<file path="src/rtl/w_stage_grf_if.sv">
// w_stage_grf_if: MEM/WB writeback inputs, D-stage GRF read ports, W-stage forwarding and commit trace.
interface w_stage_grf_if #(parameter int RETIRE_W = 32);
    logic [31:0] w_alu;
    logic [31:0] w_dm;
    logic [31:0] w_pc;
    logic [31:0] w_md;
    logic [31:0] w_instr;
    logic [1:0] wb_sel;
    logic wb_we;
    logic [4:0] wb_a3;
    logic [4:0] rs_addr;
    logic [4:0] rt_addr;
    logic [31:0] rs_data;
    logic [31:0] rt_data;
    logic [31:0] fwd_wd;
    logic [4:0] fwd_a3;
    logic dbg_commit;
    logic [31:0] dbg_pc;
    logic [RETIRE_W-1:0] retire_cnt;
    modport master (
        output w_alu, w_dm, w_pc, w_md, w_instr, wb_sel, wb_we, wb_a3, rs_addr, rt_addr,
        input rs_data, rt_data, fwd_wd, fwd_a3, dbg_commit, dbg_pc, retire_cnt
    );
    modport slave (
        input w_alu, w_dm, w_pc, w_md, w_instr, wb_sel, wb_we, wb_a3, rs_addr, rt_addr,
        output rs_data, rt_data, fwd_wd, fwd_a3, dbg_commit, dbg_pc, retire_cnt
    );
endinterface

</file>
<file path="src/rtl/w_stage_grf.sv">
// w_stage_grf: MIPS writeback select and 32x32 GRF with write-through read ports and retire counter.
module w_stage_grf #(
    parameter logic [31:0] LINK_OFFSET = 32'd8,
    parameter int RETIRE_W = 32
) (
    input logic clk,
    input logic reset,
    w_stage_grf_if.slave bus
);
    logic [31:0] grf_q [32];
    logic [RETIRE_W-1:0] retire_q;
    logic [RETIRE_W-1:0] retire_d;
    logic [31:0] wd;
    logic commit;
    // bypass is gated by commit, which already excludes $0 and reset cycles
    always_comb begin
        wd = bus.wb_sel == 2'd0 ? bus.w_alu :
             bus.wb_sel == 2'd1 ? bus.w_dm :
             bus.wb_sel == 2'd2 ? bus.w_pc + LINK_OFFSET : bus.w_md;
        commit = bus.wb_we && bus.wb_a3 != 5'd0 && !reset;
        retire_d = bus.w_instr != 32'd0 ? retire_q + RETIRE_W'(1) : retire_q;
        bus.rs_data = bus.rs_addr == 5'd0 ? 32'd0 :
                      (commit && bus.rs_addr == bus.wb_a3) ? wd : grf_q[bus.rs_addr];
        bus.rt_data = bus.rt_addr == 5'd0 ? 32'd0 :
                      (commit && bus.rt_addr == bus.wb_a3) ? wd : grf_q[bus.rt_addr];
        bus.fwd_wd = wd;
        bus.fwd_a3 = commit ? bus.wb_a3 : 5'd0;
        bus.dbg_commit = commit;
        bus.dbg_pc = bus.w_pc;
        bus.retire_cnt = retire_q;
    end
    always_ff @(posedge clk) begin
        if (reset) begin
            for (int i = 0; i < 32; i++) grf_q[i] <= 32'd0;
            retire_q <= '0;
        end else begin
            if (commit) grf_q[bus.wb_a3] <= wd;
            retire_q <= retire_d;
        end
    end
endmodule

</file>
<file path="src/flat_wrapper.sv">
// flat-port wrapper written by rule: the top's interface ports become plain ports
module w_stage_grf_flat 
#(
    parameter logic [31:0] LINK_OFFSET = 32'd8,
    parameter int RETIRE_W = 32
)
  (clk, reset, bus_w_alu, bus_w_dm, bus_w_pc, bus_w_md, bus_w_instr, bus_wb_sel, bus_wb_we, bus_wb_a3, bus_rs_addr, bus_rt_addr, bus_rs_data, bus_rt_data, bus_fwd_wd, bus_fwd_a3, bus_dbg_commit, bus_dbg_pc, bus_retire_cnt);
  w_stage_grf_if #(.RETIRE_W(RETIRE_W)) bus_i ();
  input logic clk;
  input logic reset;
  input wire logic [$bits(bus_i.w_alu)-1:0] bus_w_alu;
  input wire logic [$bits(bus_i.w_dm)-1:0] bus_w_dm;
  input wire logic [$bits(bus_i.w_pc)-1:0] bus_w_pc;
  input wire logic [$bits(bus_i.w_md)-1:0] bus_w_md;
  input wire logic [$bits(bus_i.w_instr)-1:0] bus_w_instr;
  input wire logic [$bits(bus_i.wb_sel)-1:0] bus_wb_sel;
  input wire logic [$bits(bus_i.wb_we)-1:0] bus_wb_we;
  input wire logic [$bits(bus_i.wb_a3)-1:0] bus_wb_a3;
  input wire logic [$bits(bus_i.rs_addr)-1:0] bus_rs_addr;
  input wire logic [$bits(bus_i.rt_addr)-1:0] bus_rt_addr;
  output wire logic [$bits(bus_i.rs_data)-1:0] bus_rs_data;
  output wire logic [$bits(bus_i.rt_data)-1:0] bus_rt_data;
  output wire logic [$bits(bus_i.fwd_wd)-1:0] bus_fwd_wd;
  output wire logic [$bits(bus_i.fwd_a3)-1:0] bus_fwd_a3;
  output wire logic [$bits(bus_i.dbg_commit)-1:0] bus_dbg_commit;
  output wire logic [$bits(bus_i.dbg_pc)-1:0] bus_dbg_pc;
  output wire logic [$bits(bus_i.retire_cnt)-1:0] bus_retire_cnt;
  assign bus_i.w_alu = bus_w_alu;
  assign bus_i.w_dm = bus_w_dm;
  assign bus_i.w_pc = bus_w_pc;
  assign bus_i.w_md = bus_w_md;
  assign bus_i.w_instr = bus_w_instr;
  assign bus_i.wb_sel = bus_wb_sel;
  assign bus_i.wb_we = bus_wb_we;
  assign bus_i.wb_a3 = bus_wb_a3;
  assign bus_i.rs_addr = bus_rs_addr;
  assign bus_i.rt_addr = bus_rt_addr;
  assign bus_rs_data = bus_i.rs_data;
  assign bus_rt_data = bus_i.rt_data;
  assign bus_fwd_wd = bus_i.fwd_wd;
  assign bus_fwd_a3 = bus_i.fwd_a3;
  assign bus_dbg_commit = bus_i.dbg_commit;
  assign bus_dbg_pc = bus_i.dbg_pc;
  assign bus_retire_cnt = bus_i.retire_cnt;
  w_stage_grf #(.LINK_OFFSET(LINK_OFFSET), .RETIRE_W(RETIRE_W)) u_core (.clk(clk), .reset(reset), .bus(bus_i));
endmodule
</file>
<file path="config.mk">
export PLATFORM = asap7
export DESIGN_NAME = w_stage_grf_flat
export DESIGN_NICKNAME = d
export VERILOG_FILES = /design/src/rtl/w_stage_grf_if.sv /design/src/rtl/w_stage_grf.sv /design/src/flat_wrapper.sv
export SDC_FILE = /design/constraint.sdc
export NUM_CORES = 2
export LEC_CHECK = 0
export ABC_AREA = 1
export ABC_CLOCK_PERIOD_IN_PS = 340
export BUFFER_PORTS_ARGS = -buffer_cell BUFx2_ASAP7_75t_R
export CORE_UTILIZATION = 45
export CORNER = TC
export DETAILED_ROUTE_END_ITERATION = 8
export GPL_TIMING_DRIVEN = 1
export PLACE_DENSITY_LB_ADDON = 0.05
export SYNTH_ARGS = -nofsm -noshare
export SYNTH_HDL_FRONTEND = slang
export SYNTH_SLANG_ARGS = --single-unit
</file>
<file path="constraint.sdc">
# times in ps, capacitances in fF
create_clock -name clk -period 340 [get_ports clk]
set_input_delay 34 -clock clk [delete_from_list [all_inputs] [get_ports clk]]
set_output_delay 34 -clock clk [all_outputs]
set_load 3 [all_outputs]
</file>
==> out/metrics.cfg <==
[power_and_ir_drop]
peak_supply_drop_mv=5.440
powerDensity_nw_per_um2=9024
cellLeakagePower_nw=967.2

[routing]
firstDrtPassIters=4
viasPerCell=9.660
detailedRoute.firstIterationViolations=1628
routedWlPerCell_um=4.266
vias=79071
drt.antenna.violating_nets=0
post-route-drc-count=0
finalWirelength_um=34920

[yosys]
ys_seq_elements=1024
synth_warnings=1
synth-simple-area-share_pct=9.779
fraction_of_synthesized_cell_area_in_xor_and_xnor_cells_pct=0.4830
synth-main-ff-cell=DFFHQNx1
largest_family_of_logic_cells_by_synthesized_area=compound AO/OA/AOI/OAI gates
synth.cell_area_um2=896.6
synth_compound_area_share_pct=47.12
synth.avg_cell_area_um2=0.1257
yosysSeqAreaShare_pct=33.30
synth_adder_area_share_pct=0
post_synth_num_cell_types=42
syn-instance-count=7133
async_reset_ff_share_pct=0
syn_nets=7313

[cells_and_area]
most-common-layout-cells=AO21x1, DFFHQNx1, BUFx3
post_route_cells_drive_above_1_share_pct=27.16
mostFrequentLayoutCell=AO21x1
final_nets=7903
fin_area_um2=1021
diodes=0
seqCellArea_um2=298.6
multi_input_comb_area_um2=515.7
area_growth_pct=13.88
filler_cell_count=10535

[global_routing]
grt_start_max_net_pins=95
grt_first_pass_wirelength_um=47320
global_route.overflow_total=0
global_route.usage.total_pct=18.54
grt_pass1_vias=65351

[timing]
timing.final.crit_share_pct=113.9
fmax_ghz=2.581
drv_slew=0
setup_viol=64
number_of_hold_slack_violations_in_the_final_timing_report=0
fin_worst_hold_slack_ps=12.33
grt_setup_unrepaired=yes
period_minus_slack_ps=387.4
slew-limit-headroom_pct=5.392
final_sum_of_negative_setup_slack_ps=-1780
final.setup_skew_ps=6.197
minimum_setup_slack_in_the_final_design_ps=-47.38
worstMarginPinSlew_ps=302.7

[floorplanning]
boundary_pins=346
die-height_um=46.64
die_area_um2=2175
fp_rows=165
floorplan.initialDensity_pct=45.12
coreArea_um2=1987
chipWidth_um=46.64

[clock_network]
cts_buffer_depth=3
clockRootBuffer=BUFx16f
cts_htree_levels=2
tritoncts=done
cts_sink_cnt=1024
worstSkewPairLatency_ps=104
cts_made_buffers=60
cts.clk_slew.worst_paths_ps=17

[placed_design]
placed_cell_area_um2=966.9
post-dp-hpwl_um=24450
io_buffers=345
gp_routability_congestion=0.6352
post-place-ws_ps=-26.88

[worst_setup_path]
r2r_setup_slack_ps=34
cp-end-kind=output port
worstRegToRegCells=9
r2r-start=u_core.bus.retire_cnt[0]
setup.worst_path.start_class=flop
timing.critical_path.required_ps=306
timing_worst_setup_path_type=flop to output port
r2r-end=u_core.bus.retire_cnt[27]
crit_arrival_ps=353
worstSetupStartpoint=u_core.grf_q[16][22]
critical_path.max_fanout=2

[hold_path]
min_path_type=input pin to flop
worstHoldStart=bus_w_alu[31]
min_path_cells=6
hold_end=u_core.grf_q[3][31]

[outcome]
failing_checks=negative setup slack
outcome=finished with violations

[flow_run]
timing.max_cap.violations=0

-- power breakdown --
| part | internal, mW | switching (mW) | leakage [nW] |
|---|---|---|---|
| registers | 3.62 | 0.0244 | 224 |
| logic | 0.742 | 1.19 | 687 |
| clock network | 2.21 | 1.43 | 55.8 |
| total | 6.57 | 2.64 | 967 |
-- stage by stage --
| step | util (%) | instances | power, mW |
|---|---|---|---|
| after floorplan | - | 7133 | 5.042 |
| after detailed placement | 48.66 | 7912 | 5.627 |
| after global routing | 51.39 | 8185 | 9.348 |
| final | 51.39 | 8185 | 9.214 |
| after global placement | 48.66 | 7912 | 5.626 |
| after CTS | 50.98 | 8122 | 9.166 |
-- cell usage after synthesis (11+ instances only) --
master	n	share of area, %
XOR2x2	22	0.39
AOI21x1	553	7.2
AO32x1	163	2.1
OA21x2	331	3.8
INVx1	450	2.2
NAND3x1	24	0.43
DFFHQNx1	1024	33
OAI21x1	614	8.0
OR2x2	61	0.60
BUFx2	636	5.2
AND2x2	83	0.81
INVx2	26	0.17
OR3x1	142	1.4
BUFx6f	14	0.23
NAND2x1	375	3.7
OA211x2	64	0.83
OAI22x1	602	9.8
BUFx3	100	0.98
AO21x1	1448	14
AO221x1	14	0.23
NOR2x1	147	1.4
NAND2x2	14	0.23
AND4x1	11	0.13
AO22x1	37	0.54
AOI211x1	17	0.33
AND3x1	78	0.76
-- flip-flops by register name (all words and copies together), names as in the netlist --
name / cells
u_core.bus.retire_cnt: 32
u_core.grf_q: 992
-- how the worst max path moves through the flow --
stage               slack [ps]               to  depth (start not counted)
floorplan                   22   bus_rs_data[8]                         11
global placement           -23  bus_rs_data[28]                         13
detailed placement         -27  bus_rs_data[22]                         12
CTS                        -58  bus_rt_data[22]                          9
global route               -59  bus_rt_data[22]                          9
finish                     -47  bus_rt_data[22]                          9
-- layer usage --
metal | global-route usage, % | vias to the layer above | wire length (um) | share of wire, %
M6 | 0.05984 | 6 | 23 | 0.066
M2 | 43.05 | 44951 | 12290 | 35
M4 | 6.870 | 605 | 5007 | 14
M5 | 2.744 | 18 | 835 | 2.4
M3 | 37.58 | 6907 | 16740 | 48
M1 | - | 26584 | - | -
M7 | 0.09400 | - | 19 | 0.054
-- area by class of cell --
class	instances	area share, %
timing repair inverter	1	0.009995
clock buffer	98	3.286
timing repair buffer	1310	13.28
sequential	1024	29.24
clock inverter	13	0.2228
inverter	487	2.276
tap	413	1.179
multi-input combinational	4839	50.50
-- kinds of logic after synthesis --
| kind of cell | count (synthesis) |
|---|---|
| simple gates | 957 |
| compound gates | 3855 |
| flops | 1024 |
| buf+inv | 1270 |
| xor+xnor | 27 |
-- timing repair --
| item | CTS | global route |
|---|---|---|
| hold endpoints to repair | 17 | 0 |
| pin swaps | 231 | 119 |
| endpoints found under the setup margin | 72 | 71 |
| resized for setup | 90 | 55 |
| gates cloned | 0 | 3 |
| setup buffers | 83 | 60 |
| hold buffers | 17 | 0 |
-- critical path, cell delays in order, from the launching register on --
cell	delay, ps
DFFHQNx1	54
INVx1	16
OA21x2	25
OAI21x1	12
AOI21x1	18
OAI21x1	17
NAND3x1	22
AOI21x1	17
AOI21x1	32
BUFx3	31
(Power assumes the default switching activity.)
